$ cat config.mk
export PLATFORM = asap7
export DESIGN_NAME = uart_rx_fifo
export DESIGN_NICKNAME = d
export VERILOG_FILES = /design/src/rtl/uart_pkg.sv /design/src/rtl/uart_fifo_mem.sv /design/src/rtl/uart_rx_fifo.sv
export SDC_FILE = /design/constraint.sdc
export NUM_CORES = 1
export LEC_CHECK = 0
export ABC_AREA = 1
export BUFFER_PORTS_ARGS = -buffer_cell BUFx2_ASAP7_75t_R
export CORE_ASPECT_RATIO = 0.5
export CORE_MARGIN = 2
export CORE_UTILIZATION = 35
export CORNER = TC
export DETAILED_ROUTE_END_ITERATION = 10
export PLACE_DENSITY_LB_ADDON = 0.1
export SETUP_SLACK_MARGIN = 5.0
export SLEW_MARGIN = 5
export SYNTH_ARGS = -nofsm -noshare
export SYNTH_HDL_FRONTEND = slang
export SYNTH_SLANG_ARGS = --single-unit
$ cat constraint.sdc
# times in ps, capacitances in fF
create_clock -name clk -period 705 [get_ports clk]
set_input_delay 141 -clock clk [delete_from_list [all_inputs] [get_ports clk]]
set_output_delay 141 -clock clk [all_outputs]
set_load 5 [all_outputs]
$ cat src/rtl/uart_pkg.sv
// Shared UART constants: byte width, default FIFO geometry, drop-counter
// width and a saturating increment helper used by the receive/transmit FIFOs.
package uart_pkg;

  localparam int UART_DATA_W       = 8;
  localparam int UART_FIFO_DEPTH   = 16;
  localparam int UART_FIFO_ADDR_W  = 4;
  localparam int UART_AFULL_THRESH = 12;
  localparam int UART_DROP_CNT_W   = 8;

  typedef logic [UART_DATA_W-1:0]     uart_byte_t;
  typedef logic [UART_DROP_CNT_W-1:0] uart_drop_cnt_t;

  // Increment that sticks at all-ones instead of wrapping back to zero.
  function automatic uart_drop_cnt_t sat_inc(input uart_drop_cnt_t v);
    if (v == {UART_DROP_CNT_W{1'b1}}) begin
      return v;
    end else begin
      return v + UART_DROP_CNT_W'(1);
    end
  endfunction

endpackage

$ cat src/rtl/uart_fifo_mem.sv
// Storage array for the UART FIFOs: one synchronous write port and one
// asynchronous read port so the consumer sees the head byte with no delay.
module uart_fifo_mem #(
  parameter int DATA_W = 8,
  parameter int DEPTH  = 16,
  parameter int ADDR_W = 4
) (
  input  logic              clk,
  input  logic              we,
  input  logic [ADDR_W-1:0] waddr,
  input  logic [DATA_W-1:0] wdata,
  input  logic [ADDR_W-1:0] raddr,
  output logic [DATA_W-1:0] rdata
);

  logic [DATA_W-1:0] mem_r [DEPTH];

  // Write port: contents are intentionally not reset.
  always_ff @(posedge clk) begin
    if (we) begin
      mem_r[waddr] <= wdata;
    end
  end

  assign rdata = mem_r[raddr];

endmodule

$ cat src/rtl/uart_rx_fifo.sv
// Receive-side byte buffer behind the UART receiver. Captures each rx_ready
// strobe, hands bytes out over valid/ready (first-word fall-through), and
// reports level, almost-full and a sticky overflow with a saturating drop count.
module uart_rx_fifo
  import uart_pkg::*;
#(
  parameter int DATA_W       = UART_DATA_W,
  parameter int DEPTH        = UART_FIFO_DEPTH,
  parameter int ADDR_W       = UART_FIFO_ADDR_W,
  parameter int AFULL_THRESH = UART_AFULL_THRESH
) (
  input  logic                       clk,
  input  logic                       rst,
  input  logic [DATA_W-1:0]          rx_data,
  input  logic                       rx_ready,
  output logic [DATA_W-1:0]          out_data,
  output logic                       out_valid,
  input  logic                       out_ready,
  output logic [ADDR_W:0]            level,
  output logic                       almost_full,
  output logic                       overflow,
  output logic [UART_DROP_CNT_W-1:0] drop_count,
  input  logic                       ovf_clr
);

  localparam logic [ADDR_W:0] LVL_FULL  = (ADDR_W+1)'(DEPTH);
  localparam logic [ADDR_W:0] LVL_AFULL = (ADDR_W+1)'(AFULL_THRESH);
  localparam logic [ADDR_W:0] LVL_ONE   = (ADDR_W+1)'(1);
  localparam logic [ADDR_W:0] LVL_ZERO  = (ADDR_W+1)'(0);

  logic [ADDR_W-1:0]          wr_ptr_r;
  logic [ADDR_W-1:0]          rd_ptr_r;
  logic [ADDR_W:0]            level_r;
  logic                       valid_r;
  logic                       afull_r;
  logic                       ovf_r;
  uart_drop_cnt_t             drop_cnt_r;

  logic                       full_s;
  logic                       pop_s;
  logic                       push_s;
  logic                       drop_s;
  logic [ADDR_W:0]            level_nxt_s;
  logic                       ovf_nxt_s;
  uart_drop_cnt_t             drop_cnt_nxt_s;

  // Handshake events: a full FIFO still accepts a byte when the head leaves
  // in the same cycle; only an unaccompanied strobe while full is dropped.
  always_comb begin
    full_s = (level_r == LVL_FULL);
    pop_s  = valid_r & out_ready;
    push_s = rx_ready & (~full_s | pop_s);
    drop_s = rx_ready & full_s & ~pop_s;
  end

  // Next occupancy: push and pop together leave the level unchanged.
  always_comb begin
    level_nxt_s = level_r;
    case ({push_s, pop_s})
      2'b10:   level_nxt_s = level_r + LVL_ONE;
      2'b01:   level_nxt_s = level_r - LVL_ONE;
      default: level_nxt_s = level_r;
    endcase
  end

  // Overflow bookkeeping: a drop always wins over a simultaneous clear so the
  // event is never lost; in that case the count restarts at one.
  always_comb begin
    ovf_nxt_s      = ovf_r;
    drop_cnt_nxt_s = drop_cnt_r;
    if (drop_s) begin
      ovf_nxt_s = 1'b1;
      if (ovf_clr) begin
        drop_cnt_nxt_s = UART_DROP_CNT_W'(1);
      end else begin
        drop_cnt_nxt_s = sat_inc(drop_cnt_r);
      end
    end else if (ovf_clr) begin
      ovf_nxt_s      = 1'b0;
      drop_cnt_nxt_s = '0;
    end else begin
      ovf_nxt_s      = ovf_r;
      drop_cnt_nxt_s = drop_cnt_r;
    end
  end

  // Pointer registers, wrapping naturally modulo the power-of-two depth.
  always_ff @(posedge clk or posedge rst) begin
    if (rst) begin
      wr_ptr_r <= '0;
      rd_ptr_r <= '0;
    end else begin
      if (push_s) begin
        wr_ptr_r <= wr_ptr_r + ADDR_W'(1);
      end
      if (pop_s) begin
        rd_ptr_r <= rd_ptr_r + ADDR_W'(1);
      end
    end
  end

  // Level and the flags derived from it, registered from the next level so
  // they change in the same cycle as the occupancy they describe.
  always_ff @(posedge clk or posedge rst) begin
    if (rst) begin
      level_r <= '0;
      valid_r <= 1'b0;
      afull_r <= 1'b0;
    end else begin
      level_r <= level_nxt_s;
      valid_r <= (level_nxt_s != LVL_ZERO);
      afull_r <= (level_nxt_s >= LVL_AFULL);
    end
  end

  // Sticky overflow flag and saturating drop counter.
  always_ff @(posedge clk or posedge rst) begin
    if (rst) begin
      ovf_r      <= 1'b0;
      drop_cnt_r <= '0;
    end else begin
      ovf_r      <= ovf_nxt_s;
      drop_cnt_r <= drop_cnt_nxt_s;
    end
  end

  uart_fifo_mem #(
    .DATA_W (DATA_W),
    .DEPTH  (DEPTH),
    .ADDR_W (ADDR_W)
  ) u_mem (
    .clk   (clk),
    .we    (push_s),
    .waddr (wr_ptr_r),
    .wdata (rx_data),
    .raddr (rd_ptr_r),
    .rdata (out_data)
  );

  assign out_valid   = valid_r;
  assign level       = level_r;
  assign almost_full = afull_r;
  assign overflow    = ovf_r;
  assign drop_count  = drop_cnt_r;

endmodule

$ cat asap7_excerpts/config.mk
# Excerpt of asap7/config.mk
# A value set with ?= is a default, which the design's own settings replace.
export DONT_USE_CELLS          = *x1p*_ASAP7* *xp*_ASAP7*
export DONT_USE_CELLS          += SDF* ICG*
export PLACE_DENSITY ?= 0.60
export MIN_ROUTING_LAYER       ?= M2
export MIN_CLK_ROUTING_LAYER   ?= M4
export MAX_ROUTING_LAYER       ?= M7
$ cat asap7_excerpts/tech.lef
# Excerpt of asap7/lef/asap7_tech_1x_201209.lef
LAYER M2
  TYPE ROUTING ;
  DIRECTION HORIZONTAL ;
  WIDTH 0.018 ;
  PITCH 0.045 0.036 ;
END M2
LAYER M3
  TYPE ROUTING ;
  DIRECTION VERTICAL ;
  PITCH 0.036 ;
  WIDTH 0.018 ;
END M3
LAYER M4
  TYPE ROUTING ;
  DIRECTION HORIZONTAL ;
  PITCH 0.048 ;
  WIDTH 0.024 ;
END M4
LAYER M5
  TYPE ROUTING ;
  DIRECTION VERTICAL ;
  PITCH 0.048 ;
  WIDTH 0.024 ;
END M5
LAYER M6
  TYPE ROUTING ;
  DIRECTION HORIZONTAL ;
  PITCH 0.064 ;
  WIDTH 0.032 ;
END M6
LAYER M7
  TYPE ROUTING ;
  DIRECTION VERTICAL ;
  PITCH 0.064 ;
  WIDTH 0.032 ;
  TYPE ROUTING ;
  DIRECTION VERTICAL ;
END M7
# Excerpt of asap7/lef/asap7sc7p5t_28_R_1x_220121a.lef
SITE asap7sc7p5t
  CLASS CORE ;
  SIZE 0.054 BY 0.270 ;
END asap7sc7p5t
$ cat asap7_excerpts/setRC.tcl
# Excerpt of asap7/setRC.tcl
# kohm/um and fF/um, for estimates until the routed wires are extracted.
set_layer_rc -layer M2 -resistance 4.62311E-02 -capacitance 1.84542E-01
set_layer_rc -layer M3 -resistance 3.63251E-02 -capacitance 1.53955E-01
set_layer_rc -layer M4 -resistance 2.03083E-02 -capacitance 1.89434E-01
set_layer_rc -layer M5 -resistance 1.93005E-02 -capacitance 1.71593E-01
set_layer_rc -layer M6 -resistance 1.18619E-02 -capacitance 1.76146E-01
set_layer_rc -layer M7 -resistance 1.25311E-02 -capacitance 1.47030E-01
set_wire_rc -signal -resistance 3.23151E-02 -capacitance 1.73323E-01
set_wire_rc -clock -resistance 5.13971E-02 -capacitance 1.44549E-01
$ cat asap7_excerpts/cells.lib
/* Excerpt of the cell library that the flow read, with its values unchanged. It holds, for a
   selection of cell families, the type with the most instances after synthesis of run 1. It also
   covers part of the worst setup path after layout of run 1. Some of that path's arcs have their
   delay table, with only the index points near the path's slews and loads. Further tables are
   examples, with their first few index points only. Units and nominal conditions, the same in each
   file, are given once. Everything else is left out. */
/* asap7/lib/NLDM/asap7sc7p5t_AO_RVT_TT_nldm_211120.lib.gz */
library (asap7sc7p5t_AO_RVT_TT_nldm_211120) {
  delay_model : table_lookup;
  capacitive_load_unit (1,ff);
  leakage_power_unit : "1pW";
  time_unit : "1ps";
  voltage_unit : "1V";
  nom_temperature : 25;
  nom_voltage : 0.7;
  operating_conditions (PVT_0P7V_25C) {
    process : 1;
    temperature : 25;
    voltage : 0.7;
  }
  lu_table_template (delay_template_7x7_x1) {
    variable_1 : input_net_transition;
    variable_2 : total_output_net_capacitance;
  }
  power_lut_template (power_template_7x7_x1) {
    variable_1 : input_transition_time;
    variable_2 : total_output_net_capacitance;
  }
  cell (AO21x1_ASAP7_75t_R) {
    area : 0.08748;
    leakage_power () {
      value : 121.333;
    }
    pin (Y) {
      direction : output;
      function : "(A1 * A2) + (B)";
      timing () {
        related_pin : "A1";
        timing_sense : positive_unate;
        timing_type : combinational;
        cell_fall (delay_template_7x7_x1) {
          index_1 ("10, 20, 40, 80");
          index_2 ("0.72, 1.44");
          values ( \
            "21.1685, 24.2102", \
            "24.4273, 27.4572", \
            "29.9196, 33.0527", \
            "37.4254, 40.6912" \
          );
        }
      }
      internal_power () {
        related_pin : "B";
        when : "(!A1 * !A2)";
        rise_power (power_template_7x7_x1) {
          index_1 ("5, 10");
          index_2 ("0.72, 1.44");
          values ( \
            "0.101072, 0.105126", \
            "0.096912, 0.100737" \
          );
        }
      }
    }
    pin (A1) {
      direction : input;
      capacitance : 0.556025;
    }
    pin (A2) {
      direction : input;
      capacitance : 0.57002;
    }
    pin (B) {
      direction : input;
      capacitance : 0.570737;
    }
  }
}
/* asap7/lib/NLDM/asap7sc7p5t_INVBUF_RVT_TT_nldm_220122.lib.gz */
library (asap7sc7p5t_INVBUF_RVT_TT_nldm_211120) {
  lu_table_template (delay_template_7x7_x1) {
    variable_1 : input_net_transition;
    variable_2 : total_output_net_capacitance;
  }
  cell (BUFx2_ASAP7_75t_R) {
    area : 0.0729;
    pin (Y) {
      direction : output;
      function : "A";
      timing () {
        related_pin : "A";
        timing_sense : positive_unate;
        timing_type : combinational;
        cell_rise (delay_template_7x7_x1) {
          index_1 ("20, 40");
          index_2 ("2.88, 5.76");
          values ( \
            "25.515, 31.5351", \
            "31.04, 37.1229" \
          );
        }
      }
    }
    pin (A) {
      direction : input;
      capacitance : 0.534279;
    }
  }
  cell (INVx1_ASAP7_75t_R) {
    area : 0.04374;
    leakage_power () {
      value : 51.1588;
    }
    pin (Y) {
      direction : output;
      function : "!A";
    }
    pin (A) {
      direction : input;
      capacitance : 0.619928;
    }
  }
  cell (INVx2_ASAP7_75t_R) {
    area : 0.05832;
    pin (Y) {
      direction : output;
      function : "!A";
      timing () {
        related_pin : "A";
        timing_sense : negative_unate;
        timing_type : combinational;
        cell_fall (delay_template_7x7_x1) {
          index_1 ("20, 40");
          index_2 ("46.08, 92.16");
          values ( \
            "83.5147, 158.124", \
            "90.5851, 165.239" \
          );
        }
      }
    }
    pin (A) {
      direction : input;
      capacitance : 1.19281;
    }
  }
}
/* asap7/lib/NLDM/asap7sc7p5t_SEQ_RVT_TT_nldm_220123.lib */
library (asap7sc7p5t_SEQ_RVT_TT_nldm_220123) {
  lu_table_template (delay_template_7x7) {
    variable_1 : input_net_transition;
    variable_2 : total_output_net_capacitance;
  }
  power_lut_template (passive_power_template_7x1) {
    variable_1 : input_transition_time;
  }
  cell (DFFASRHQNx1_ASAP7_75t_R) {
    area : 0.37908;
    pin (QN) {
      direction : output;
      function : "IQN";
      timing () {
        related_pin : "CLK";
        timing_sense : non_unate;
        timing_type : rising_edge;
        cell_rise (delay_template_7x7) {
          index_1 ("10, 20, 40");
          index_2 ("0.72, 1.44, 2.88");
          values ( \
            "53.0107, 58.1956, 66.7304", \
            "56.3661, 61.5683, 70.0939", \
            "61.9452, 67.1315, 75.668" \
          );
        }
      }
    }
    pin (CLK) {
      direction : input;
      capacitance : 0.462899;
    }
    pin (D) {
      direction : input;
      capacitance : 0.561679;
    }
    pin (RESETN) {
      direction : input;
      capacitance : 0.73979;
    }
    pin (SETN) {
      direction : input;
      capacitance : 1.07945;
    }
    ff (IQN,IQNN) {
      clear : "!SETN";
      clocked_on : "CLK";
      next_state : "!D";
      preset : "!RESETN";
    }
  }
  cell (DFFHQNx1_ASAP7_75t_R) {
    area : 0.2916;
    leakage_power () {
      value : 229.737;
    }
    pin (QN) {
      direction : output;
      function : "IQN";
    }
    pin (CLK) {
      direction : input;
      capacitance : 0.474736;
      internal_power () {
        when : "(!D * !QN)";
        fall_power (passive_power_template_7x1) {
          index_1 ("5, 10, 20");
          values ( \
            "0.573837, 0.570405, 0.564506" \
          );
        }
      }
    }
    pin (D) {
      direction : input;
      capacitance : 0.558822;
    }
    ff (IQN,IQNN) {
      clocked_on : "CLK";
      next_state : "!D";
    }
  }
}
/* asap7/lib/NLDM/asap7sc7p5t_SIMPLE_RVT_TT_nldm_211120.lib.gz */
library (asap7sc7p5t_SIMPLE_RVT_TT_nldm_211120) {
  lu_table_template (delay_template_7x7_x1) {
    variable_1 : input_net_transition;
    variable_2 : total_output_net_capacitance;
  }
  cell (NAND2x1_ASAP7_75t_R) {
    area : 0.08748;
    pin (Y) {
      direction : output;
      function : "(!A) + (!B)";
      timing () {
        related_pin : "B";
        timing_sense : negative_unate;
        timing_type : combinational;
        cell_rise (delay_template_7x7_x1) {
          index_1 ("10, 20");
          index_2 ("0.72, 1.44");
          values ( \
            "10.162, 13.1686", \
            "13.3084, 16.7799" \
          );
        }
      }
    }
    pin (A) {
      direction : input;
      capacitance : 0.990183;
    }
    pin (B) {
      direction : input;
      capacitance : 0.990331;
    }
  }
}
-- Word level (Yosys, flattened, before mapping)
Memories as Yosys holds them, arrays and structs flattened.
Index checks and enable logic that the tools add are counted.
- $add $sub $neg: 5
- multipliers: 0
- divide/modulo/power cells: 0
- $lt $le $gt $ge: 1
- equality and inequality tests: 5
- shifts and indexed selects: 0
- multiplexer cells: 9
- bitwise logic cells: 7
- reductions and logical operators: 3
- operator list (operator ; number):
    8-bit two-way mux ; 4
    5-bit one-hot mux with 2 select lines ; 1
    4-bit by 1-bit adder with 4-bit output, second input constant ; 2
    8-bit by 1-bit adder with 8-bit output, second input constant ; 1
    8-bit equality test, second input constant ; 1
    5-bit by 1-bit adder with 5-bit output, second input constant ; 1
    5-bit equality test, second input constant ; 1
    5-bit by 4-bit >= comparator with 1-bit output, second input constant ; 1
    5-bit nonzero test ; 1
    5-bit by 1-bit subtractor with 5-bit output, second input constant ; 1
    1-bit AND ; 4
    1-bit two-way mux ; 4
    2-bit by 1-bit equality test with 1-bit output, second input constant ; 1
    2-bit equality test, second input constant ; 1
    2-bit != test, second input constant ; 1
    1-bit NOT ; 2
    2-bit AND reduction ; 1
    2-bit nonzero test ; 1
    1-bit OR ; 1
- flip-flop bits (word level): 24
- bits in latches: 0
- bits in writable memories: 128
- ROM bits: 0
- input port bits: 13
- output and inout bits: 24
- word-level logic and storage cells: 38
- memories: 1
- memory list (name ; words ; bits a word ; rd ports ; clocked after memory_dff ; wr ports ; RTL line ; source):
    u_mem.mem_r ; 16 ; 8 ; 1 ; 0 ; 1 ; uart_fifo_mem.sv:16 ; logic [DATA_W-1:0] mem_r [DEPTH];

-- Logic depth before layout (Yosys ltp)
Gate-level depths: netlist of run 1.
- word-level depth: 7
- depth in mapped cells: 12
- depth with buffers taken out: 12

-- Modules after synthesis
From an unflattened synthesis of run 1, not the netlist that was laid out.
- cell total of the unflattened synthesis: 845
- area total of the unflattened synthesis: 115.109 sq um
- by module, submodules not included (module ; instances ; cells each ; area each (sq um) ; sequential area each (sq um)):
    uart_fifo_mem ; 1 ; 698 ; 94.070 ; 37.325
    uart_rx_fifo ; 1 ; 147 ; 21.039 ; 9.098

-- Worst setup path before layout of run 1
OpenSTA, ideal clock, no wires.
- path kind: input port to flip-flop
- start: in rx_ready
- end: reg valid_r, in the netlist out_valid
- setup time: 28.4 ps
- arrival time: 381.0 ps
- required time: 676.6 ps
- path slack: 295.5 ps
- stages on the path: 12
- buffers on the path: 1
- path through: BUFx3 NOR3x1 FAx1 INVx1 NOR2x1 INVx1 NOR2x1 NOR2x1 OAI21x1 NAND2x1 NOR2x1 NAND3x1
- cells in the longest elaborated chain, start to end: 4
- elaborated cells on any way between the ends: 5
- classes of those cells: eq/ne (2); mux (1); bitwise (1); reduce/logical (1)
- RTL lines (what ; RTL line ; source):
    from (decl) ; uart_rx_fifo.sv:15 ; input logic rx_ready,
    1-bit AND (*) ; uart_rx_fifo.sv:52 ; push_s = rx_ready & (~full_s | pop_s);
    2-bit by 1-bit equality test with 1-bit output or 2-bit equality test (tied branches) ; uart_rx_fifo.sv:59 ; case ({push_s, pop_s})
    5-bit one-hot mux with 2 select lines (*) ; uart_rx_fifo.sv:59 ;
    named net level_nxt_s[4] ; uart_rx_fifo.sv:43 ; logic [ADDR_W:0] level_nxt_s;
    5-bit nonzero test (*) ; uart_rx_fifo.sv:111 ; valid_r <= (level_nxt_s != LVL_ZERO);
    to (signal assigned) ; uart_rx_fifo.sv:111 ;
    to (decl) ; uart_rx_fifo.sv:34 ; logic valid_r;
Mark *: on every way through the listed nets, which the timed path passes. The rest lies on a longest branch.
A chain may end at the register's enable or synchronous reset.

-- Final worst setup path of run 1
- start: reg rd_ptr_r[0]
- end: out out_data[5]
- cells in the longest elaborated chain, start to end: 1
- RTL lines (what ; RTL line ; source):
    from (decl) ; uart_rx_fifo.sv:32 ; logic [ADDR_W-1:0] rd_ptr_r;
    from (signal assigned) ; uart_rx_fifo.sv:97 ; rd_ptr_r <= rd_ptr_r + ADDR_W'(1);
    memory 16 x 8 bit ; -- ;
    to (decl) ; uart_rx_fifo.sv:16 ; output logic [DATA_W-1:0] out_data,
Every way passes these cells.

-- Use of the excerpt's cells after synthesis of run 1
- cells by type (cell type ; number ; area of all instances (sq um)):
    INVx1 ; 154 ; 6.736
    AO21x1 ; 130 ; 11.372
    DFFHQNx1 ; 128 ; 37.325
    NAND2x1 ; 89 ; 7.786
    BUFx2 ; 32 ; 2.333
    DFFASRHQNx1 ; 24 ; 9.098
    types not in the excerpt (23) ; 432 ; 49.514
    total ; 989 ; 124.163

-- Cell delays on the worst setup path of the routed design of run 1
Loads are pin plus wire capacitance. Wire resistance can move a delay away from a plain table lookup.
- path kind: flip-flop to output port
- clock arrival at the launching flip-flop: 78.0 ps
- arc by arc (cell type ; arc ; transitions ; input wire delay (ps) ; slew at the input (ps) ; fanout ; load (fF) ; arc delay (ps)):
    DFFASRHQNx1 ; CLK -> QN ; rise -> rise ; 0.0 ; 12.7 ; 2 ; 1.86 ; 61.5
    INVx2 ; A -> Y ; rise -> fall ; 0.1 ; 30.4 ; 57 ; 47.30 ; 77.6
    BUFx3 ; A -> Y ; fall -> fall ; 20.0 ; 192.0 ; 8 ; 5.20 ; 58.2
    AO21x1 ; A1 -> Y ; fall -> fall ; 0.1 ; 22.4 ; 1 ; 0.73 ; 25.1
    AO21x1 ; B -> Y ; fall -> fall ; 0.1 ; 11.5 ; 1 ; 0.57 ; 21.8
    AO21x1 ; A1 -> Y ; fall -> fall ; 0.0 ; 12.5 ; 1 ; 0.71 ; 21.9
    AO21x1 ; A1 -> Y ; fall -> fall ; 0.1 ; 10.7 ; 1 ; 1.05 ; 22.8
    NAND2x1 ; B -> Y ; fall -> rise ; 0.0 ; 15.2 ; 1 ; 0.58 ; 11.2
    BUFx2 ; A -> Y ; rise -> rise ; 0.0 ; 22.3 ; 1 ; 5.56 ; 31.2
- arrival time: 430.8 ps
- required time: 564.0 ps
- path slack: 133.2 ps

==> results of run 1 <==
==> per-layer routing <==
metal  routed length (µm)  vias up
M1                      -     3139
M2                   1290     4404
M4                    146       41
M5                     45        0
M7                      0        -
M6                      0        0
M3                   1150      250
==> final timing paths <==
path | from | end
hold / removal | drop_count[5] | drop_count[5]
setup / recovery | rd_ptr_r[0] | out_data[5]
max in group asynchronous | rst | rd_ptr_r[1]
hold reg to reg | drop_count[5] | drop_count[5]
min in group asynchronous | rst | almost_full
setup reg to reg | level[2] | u_mem.mem_r[0][0]
==> through the flow <==
step / hold slack (ps) / setup WS, ps
after floorplan: 54.8 / 296
after global placement: 56.9 / 217
after detailed placement: 56.9 / 217
after CTS: 57.2 / 135
after global routing: 58.8 / 116
final: 56.4 / 133
==> logic make-up after synthesis <==
kind of cell    Yosys count
fa+ha+maj                 1
flops                   152
compound gates          327
other cells               1
simple gates            279
buf+inv                 214
xor+xnor                 15
==> layout by cell type (no fill, tap or decap), types with 30 or more instances in the layout <==
| cell | count |
|---|---|
| INVx1 | 153 |
| AO21x1 | 130 |
| DFFHQNx1 | 128 |
| NOR2x1 | 119 |
| NAND2x1 | 89 |
| AOI21x1 | 79 |
| OAI21x1 | 79 |
| BUFx2 | 40 |
| OA21x2 | 38 |
| NAND2x2 | 30 |
==> cell type report <==
class                           count  share of cell area, %
Clock inverter                      5                  0.286
Sequential cell                   152                   35.1
Tie cell                           24                  0.793
Timing Repair Buffer               43                   2.44
Tap cell                          121                   2.66
Inverter                          156                   5.22
Multi-Input combinational cell    622                   48.4
Clock buffer                       27                   5.09
==> flip-flops by register name (all words and copies together) (netlist names) <==
register	count
rd_ptr_r	4
almost_full	1
u_mem.mem_r	128
wr_ptr_r	4
out_valid	1
drop_count	8
level	5
overflow	1
==> where the power goes <==
group | switching (mW) | leakage [nW] | internal (mW)
clock network | 0.113 | 10.7 | 0.200
registers | 0.0799 | 33.2 | 0.464
logic | 0.460 | 56.5 | 0.320
==> impl_results.md, run 1 <==
* Slew Limit Fails at 0
* Register area share after synthesis at about 37%
* Post-synthesis simple-gate area fraction at roughly 22%
* Routed WL at between 2 and 3 mm
* M2 Resource Use GR at 15.9%
* Latest clock arrival within the worst-skew pair at 82 ps
* FF+latch count, synth at 152
* Synth Area per Inst at about 0.13 µm²
* Placed cell count at between 1000 and 1500
* Vias in the first global route at about 7300
* Setup violations, final at 0
* M3 Track Usage GR at between 10% and 20%
* Grt total ovfl at 0
* Wirelength per Cell at ~2.3 µm
* Crit path max-delay family: buffers and inverters
* Number of gates resized after cts at 0
* Fillers at approximately 1800
* Slowest-stage cell, CP: INVx2
* Clock transition at path regs at 13 ps
* Drt first-iter violations at approximately 140
* Outcome: finished, final reports clean
* Relative slew slack at approximately a quarter
* Htree depth at 4
* IO buf count at 36
* Async S/R FF share, synth at approximately 16%
* Crit path depth at 8
* Most frequent CP cell: AO21x1
* I/O pins at 37
* Fmax at between 1500 and 2000 MHz
* Cell variety after synth at 29
* R2R setup slack at approximately 260 ps
* Adder-Cell Fraction of Synth Area at less than 1%
* Synth Warn # at 1
* Die height at ~17 µm
* Post-synth top area cell: DFFHQNx1
* FF/Latch Area at between 40 and 50 µm²
* CTS Root Cell: BUFx8
* Hold path depth at 1
* Critical path's largest stage delay at around 78 ps
* Grt peak-use layer: M2
* RSZ-0062 raised after global routing: no
* Post-CTS setup buffer count at 0
* Tot GR Track Use at 6.18%
* Vias/cell at between 6 and 7
* Die outline width at around 30 µm
* Fraction of layout cells with a size suffix above 1 at around 18%
* Row cnt at between 40 and 50
* Post-Syn Instances at between 900 and 1000
* DRT antenna net count at 0
* Worst-Margin Slew at ~240 ps
* Placed Area at ~130 µm²
* Most frequent cell after synthesis: INVx1
* Post-synthesis cell area at roughly 120 µm²
* Final nets at ~1000
* Crit start category: register
* Iteration count of the initial detailed-routing pass at 4
* Pwr dens at roughly 12000 nW/µm²
* M4 Usage GRT at approximately 1.9%
* WP data required at roughly 560 ps
* GPL Wtd Cong at about 0.54
* CP bufs+invs at 3
* Most used DFF post-synth: DFFHQNx1
* Layout Utilization at 38.5%
* Total Power at approximately 1.6 mW
* Maximum vdd drop at 3.77 mV
* Xor/xnor share of the synthesized area at between 1.5 and 2%
* Synth cell count leaders: INVx1, AO21x1, DFFHQNx1, NOR2x1, NAND2x1
* TritonCTS Buffers at 17
* Final min period at ~570 ps
* Synth top area share at a little under a third
* Hold Crit Class: register to register
* Pin count of the biggest net entering global routing at 67
* Leakage power at 100 nW
* Skew final at 9.95 ps
* First-pass GRT wire length at approximately 4.1 mm
* Deepest clock path buffer count at 2
* Depth of the most critical reg-to-reg path at 9
* Footprint of the multi-input gates at 64.2 µm²
* DR DRC count at 0
* Setup TNS at 0 ps
* CP arrival at 431 ps
* Ant diodes at 0
* Total vias in the final route at 7834
* Synth top area cells: DFFHQNx1, AO21x1, NOR2x1, AOI21x1, OAI21x1
* Largest family of logic cells by synthesized area: compound AO/OA/AOI/OAI gates
* Worst-path fanout max at 57
* Core Region at about 340 µm²
* Clock Sinks at about 150
* Endpoint type of the worst setup path: primary output
* Initial Util at 36.1%
* CTS Hold Bufs at 0
* Layout area overhead at 6.65%
* Compound-Gate Fraction of Synth Area at 27.2%
* Post-DP HPWL at roughly 1.7 mm
* Fin. Hold Viols at 0
* Die ar. at roughly 530 µm²
* Post-Layout Cell Count at roughly 1200
* CP Cell Sequence: INVx2 > BUFx3 > AO21x1 > AO21x1 > AO21x1 > AO21x1 > NAND2x1 > BUFx2
* Fin crit share at between 80 and 90%
* Critical path type: register to primary output
* Max_cap viols at 0
* CTS tree: done
* Finished Cell Area at ~130 µm²
Note: power is estimated with default switching activity, not from simulation.
==> run 2, diff against run 1 <==
Clock period 705 ps to 467 ps, I/O delays scaled along.
==> impl_results.md, run 2 (synthesized netlist as in run 1, its figures left out) <==
* Outcome: finished, final reports clean
* Crit path max-delay family: compound AO/OA/AOI/OAI gates
* Worst-Margin Slew at around 220 ps
* Fmax at between 2000 and 2500 MHz
* Final nets at 1043
* WP data required at between 300 and 400 ps
* Layout area overhead at 7.53%
* WHS Endpoint: drop_count[7]
* Maximum vdd drop at about 4.2 mV
* Die ar. at roughly 530 µm²
* Worst r2r src: level[3]
* Vias in the first global route at approximately 7300
* Clock Sinks at 152
* Routed wl M4 at 157 µm
* GPL Wtd Cong at 0.547
* Relative slew slack at around 31%
* Deepest clock path buffer count at 2
* Iteration count of the initial detailed-routing pass at 4
* Row cnt at 48
* Fin. Hold Viols at 0
* Critical path type: register to primary output
* CTS tree: done
* Max_cap viols at 0
* Vias/cell at approximately 6.9
* CP arrival at around 350 ps
* Skew final at 8.80 ps
* I/O pins at 37
* Core Region at between 300 and 400 µm²
* Hold path depth at 3
* Initial Util at a little over a third
* Crit start category: register
* Die outline width at slightly above 30 µm
* Routed WL at around 2.8 mm
* Critical path's largest stage delay at between 50 and 60 ps
* RSZ-0062 raised after global routing: no
* Hold path startpoint: ovf_clr
* R2R setup slack at ~73 ps
* Wirelength per Cell at between 2 and 2.5 µm
* IO buf count at 36
* Total vias in the final route at roughly 8000
* First-pass GRT wire length at between 4 and 5 mm
* M2 Routed Length at ~1.3 mm
* Grt total ovfl at 0
* Htree depth at 4
* Leakage power at between 100 and 150 nW
* Final min period at around 450 ps
* Commonest non-fill, non-tap cells in the layout: INVx1, AO21x1, DFFHQNx1, NOR2x1, NAND2x1
* Clock transition at path regs at 13 ps
* DR DRC count at 0
* Worst-path fanout max at 44
* CP Cell Sequence: BUFx6f > INVx2 > BUFx10 > AO21x1 > AO21x1 > AO21x1 > AO21x1 > NAND2x1 > BUFx2
* Largest register by flop count: u_mem.mem_r
* Pwr dens at about 19000 nW/µm²
* Drt first-iter violations at 127
* CTS Root Cell: BUFx8
* DRT antenna net count at 0
* Placed cell count at roughly 1100
* Hold slack at 45.9 ps
* Layout Utilization at between 30 and 40%
* Pin count of the biggest net entering global routing at 67
* Most frequent CP cell: AO21x1
* CP bufs+invs at 4
* Hold Crit Class: primary input to register
* Fraction of layout cells with a size suffix above 1 at a little under a fifth
* Depth of the most critical reg-to-reg path at 9
* Slowest-stage cell, CP: DFFASRHQNx1
* CTS Hold Bufs at 0
* Tot GR Track Use at 6.30%
* DR WL M3 at roughly 1.3 mm
* Endpoint type of the worst setup path: primary output
* Setup violations, final at 0
* Post-Layout Cell Count at between 1000 and 1500
* Most common cell after layout, fill and taps aside: INVx1
* Max reg flops at 128
* Slew Limit Fails at 0
* FF-to-FF End: u_mem.mem_r[4][4]
* Setup TNS at 0 ps
* Latest clock arrival within the worst-skew pair at 81 ps
* Fin crit share at 95.8%
* TritonCTS Buffers at 17
* Die height at ~17 µm
* Post-DP HPWL at around 1.8 mm
* Ant diodes at 0
-- run 2: power breakdown --
group | switching [mW] | leakage, nW | internal [mW]
logic | 0.715 | 58.9 | 0.505
registers | 0.113 | 33.2 | 0.701
clock network | 0.166 | 10.0 | 0.285
-- run 2: metal layers --
layer  vias to the layer above  GRT usage [%]  share of wire, %
M7                           -              0                 0
M5                           0           1.23               1.5
M6                           0              0                 0
M2                        4513           15.6                46
M4                          45           1.91               5.7
M1                        3163              -                 -
M3                         268           11.9                46
-- run 2: worst reg2reg max path, delay by kind of cell (launching register included) --
kind                   cells  stage delay (ps)
AND/OR/NAND/NOR            6              198
flip-flops                 1               87
buffers and inverters      2               72
AO/OA/AOI/OAI              1               19
-- run 2: metrics by stage --
| step | instance area (µm²) | setup slack, ps | total power, mW |
|---|---|---|---|
| 3_5_place_dp | 126 | 69.1 | 2.04 |
| 2_1_floorplan | 125 | 105 | 1.91 |
| 4_1_cts | 133 | 6.03 | 2.49 |
| 6_report | 134 | 19.8 | 2.48 |
| 5_1_grt | 134 | 5.01 | 2.59 |
| 3_3_place_gp | 126 | 72.1 | 2.03 |
-- run 2: layout make-up --
class,instances,area (µm²)
flip-flops and latches,152,46.4
inverters,156,6.91
clock inverters,2,0.146
multi-input cells,622,64.2
tie cells,24,1.05
fillers,1693,211
repair buffers,56,4.77
well taps,121,3.53
clock buffers,29,6.53
-- run 2: repair_timing --
item,in CTS,in global routing
setup buffers,0,1
pin swaps,0,1
gates cloned,0,2
resized for setup,1,6
setup endpoints to repair,1,8
-- run 2: worst max-delay path by stage --
stage	from	cells after the start	slack, ps	end
floorplan	rx_ready	12	105	out_valid
global placement	out_ready	9	72	u_mem.mem_r[4][1]
detailed placement	out_ready	9	69	u_mem.mem_r[4][4]
CTS	rd_ptr_r[0]	7	6	out_data[3]
global route	rd_ptr_r[0]	9	5	out_data[6]
finish	rd_ptr_r[0]	9	20	out_data[5]
==> run 3, diff against run 2 <==
Settings changed: CTS_CLUSTER_SIZE set to 8.
Clock period 467 ps to 410 ps, I/O delays scaled along.
==> impl_results.md, run 3 (synthesized netlist as in run 1, its figures left out) <==
* Outcome: finished with violations
* Violated checks: setup timing
* Relative slew slack at ~29%
* Dpl ws at a little over 50 ps
* Routed WL at 2.77 mm
* Pwr dens at roughly 22000 nW/µm²
* Post-Layout Cell Count at around 1200
* Most common cell after layout, fill and taps aside: INVx1
* Crit path from: rd_ptr_r[0]
* Pin count of the biggest net entering global routing at 37
* Fin. Hold Viols at 0
* CTS tree: done
* Layout area overhead at 9.96%
* Post-DP HPWL at about 1.8 mm
* Crit start category: register
* Hold slack at between 30 and 40 ps
* IO buf count at 36
* Maximum vdd drop at about 4.8 mV
* Core Region at ~340 µm²
* Hold path depth at 3
* Ant diodes at 0
* Setup TNS at -72.8 ps
* Largest register by flop count: u_mem.mem_r
* Final min period at ~420 ps
* RSZ-0062 raised after global routing: yes
* Endpoint type of the worst setup path: primary output
* Die height at between 15 and 20 µm
* Worst-Margin Slew at approximately 230 ps
* Most frequent CP cell: AO21x1
* GPL Wtd Cong at around 0.53
* Max_cap viols at 0
* Grt total ovfl at 0
* Initial Util at between 30% and 40%
* I/O pins at 37
* TritonCTS Buffers at 17
* Worst r2r src: level[2]
* Critical path type: register to primary output
* Clock Sinks at ~150
* Total vias in the final route at between 7000 and 8000
* Wirelength per Cell at ~2.4 µm
* Max reg flops at between 100 and 150
* Leakage power at 107 nW
* Final nets at approximately 1100
* Htree depth at 4
* WP data required at around 330 ps
* Vias/cell at between 6 and 7
* DRT antenna net count at 0
* First-pass GRT wire length at 4.16 mm
* Setup violations, final at 8
* Tot GR Track Use at around 6.4%
* Deepest clock path buffer count at 2
* Die outline width at around 31 µm
* Slew Limit Fails at 0
* Fmax at about 2400 MHz
* Fillers at around 1700
* Latest clock arrival within the worst-skew pair at just over 80 ps
* Depth of the most critical reg-to-reg path at 10
* Placed cell count at 1132
* CTS Hold Bufs at 0
* Clock transition at path regs at between 10 and 15 ps
* DR DRC count at 0
* Worst-path fanout max at 16
* Slowest-stage cell, CP: DFFASRHQNx1
* Critical path's largest stage delay at around 71 ps
* Hold path startpoint: ovf_clr
* CTS Root Cell: BUFx8
* Worst setup margin at -11.8 ps
* Commonest non-fill, non-tap cells in the layout: INVx1, AO21x1, DFFHQNx1, NOR2x1, NAND2x1
* Skew final at between 8 and 9 ps
* Die ar. at about 530 µm²
* Fraction of layout cells with a size suffix above 1 at 19.6%
* CP Cell Sequence: BUFx6f > BUFx12f > AO21x1 > AO21x1 > AO21x1 > AOI21x1 > AO21x1 > BUFx3
* Vias in the first global route at 7240
* Iteration count of the initial detailed-routing pass at 3
* Drt first-iter violations at 117
* Hold Crit Class: primary input to register
* CP arrival at 340 ps
* Row cnt at 48
* Fin crit share at 103%
==> run 3: critical path: cells and delay by family (launching register included) <==
kind / cells / cell delay [ps]
compound gates: 5 / 106
buf+inv: 3 / 79
flops: 1 / 71
==> run 3: area by class of cell <==
type	instances	area [µm²]	area share, %
repair buffers	64	6.88	5.04
well taps	121	3.53	2.58
tie cells	24	1.05	0.769
inverters	156	6.94	5.08
clock buffers	29	7.33	5.37
clock inverters	3	0.219	0.160
multi-input cells	622	64.2	47.0
flip-flops and latches	152	46.4	34.0
==> run 3: path summary, 6_finish.rpt <==
kind | endpoint | slack, ps
min in group asynchronous | overflow | 57
setup / recovery | out_data[2] | -12
max in group asynchronous | rd_ptr_r[0] | 303
setup reg to reg | u_mem.mem_r[1][2] | 46
hold reg to reg | drop_count[5] | 57
hold / removal | drop_count[7] | 34
==> run 3: repair_timing <==
action,CTS,global route
resized for setup,25,10
setup endpoints to repair,8,8
setup buffers,2,0
cloned,4,1
hold endpoints to repair,0,0
pin swaps,0,11
==> run 3: report_power, final <==
part	internal (mW)	total (mW)	switching, mW
Clock	0.373	0.569	0.196
Combinational	0.627	1.46	0.832
Sequential	0.798	0.927	0.130
==> run 3: stage by stage <==
stage	total power, mW	util (%)	instance area (µm²)
after floorplan	2.17	-	125
after global placement	2.32	36.9	127
after detailed placement	2.33	36.9	127
after CTS	2.96	39.5	136
after global routing	3.06	39.7	137
final	2.96	39.7	137
==> run 3: layer usage <==
layer,routed length (µm),GRT usage (%),vias to the layer above,share of wire (%)
M6,0,0,0,0
M3,1250,11.6,274,45
M4,175,2.09,49,6.3
M1,-,-,3180,-
M2,1290,15.9,4461,47
M5,55,1.45,0,2.0
M7,0,0,-,0
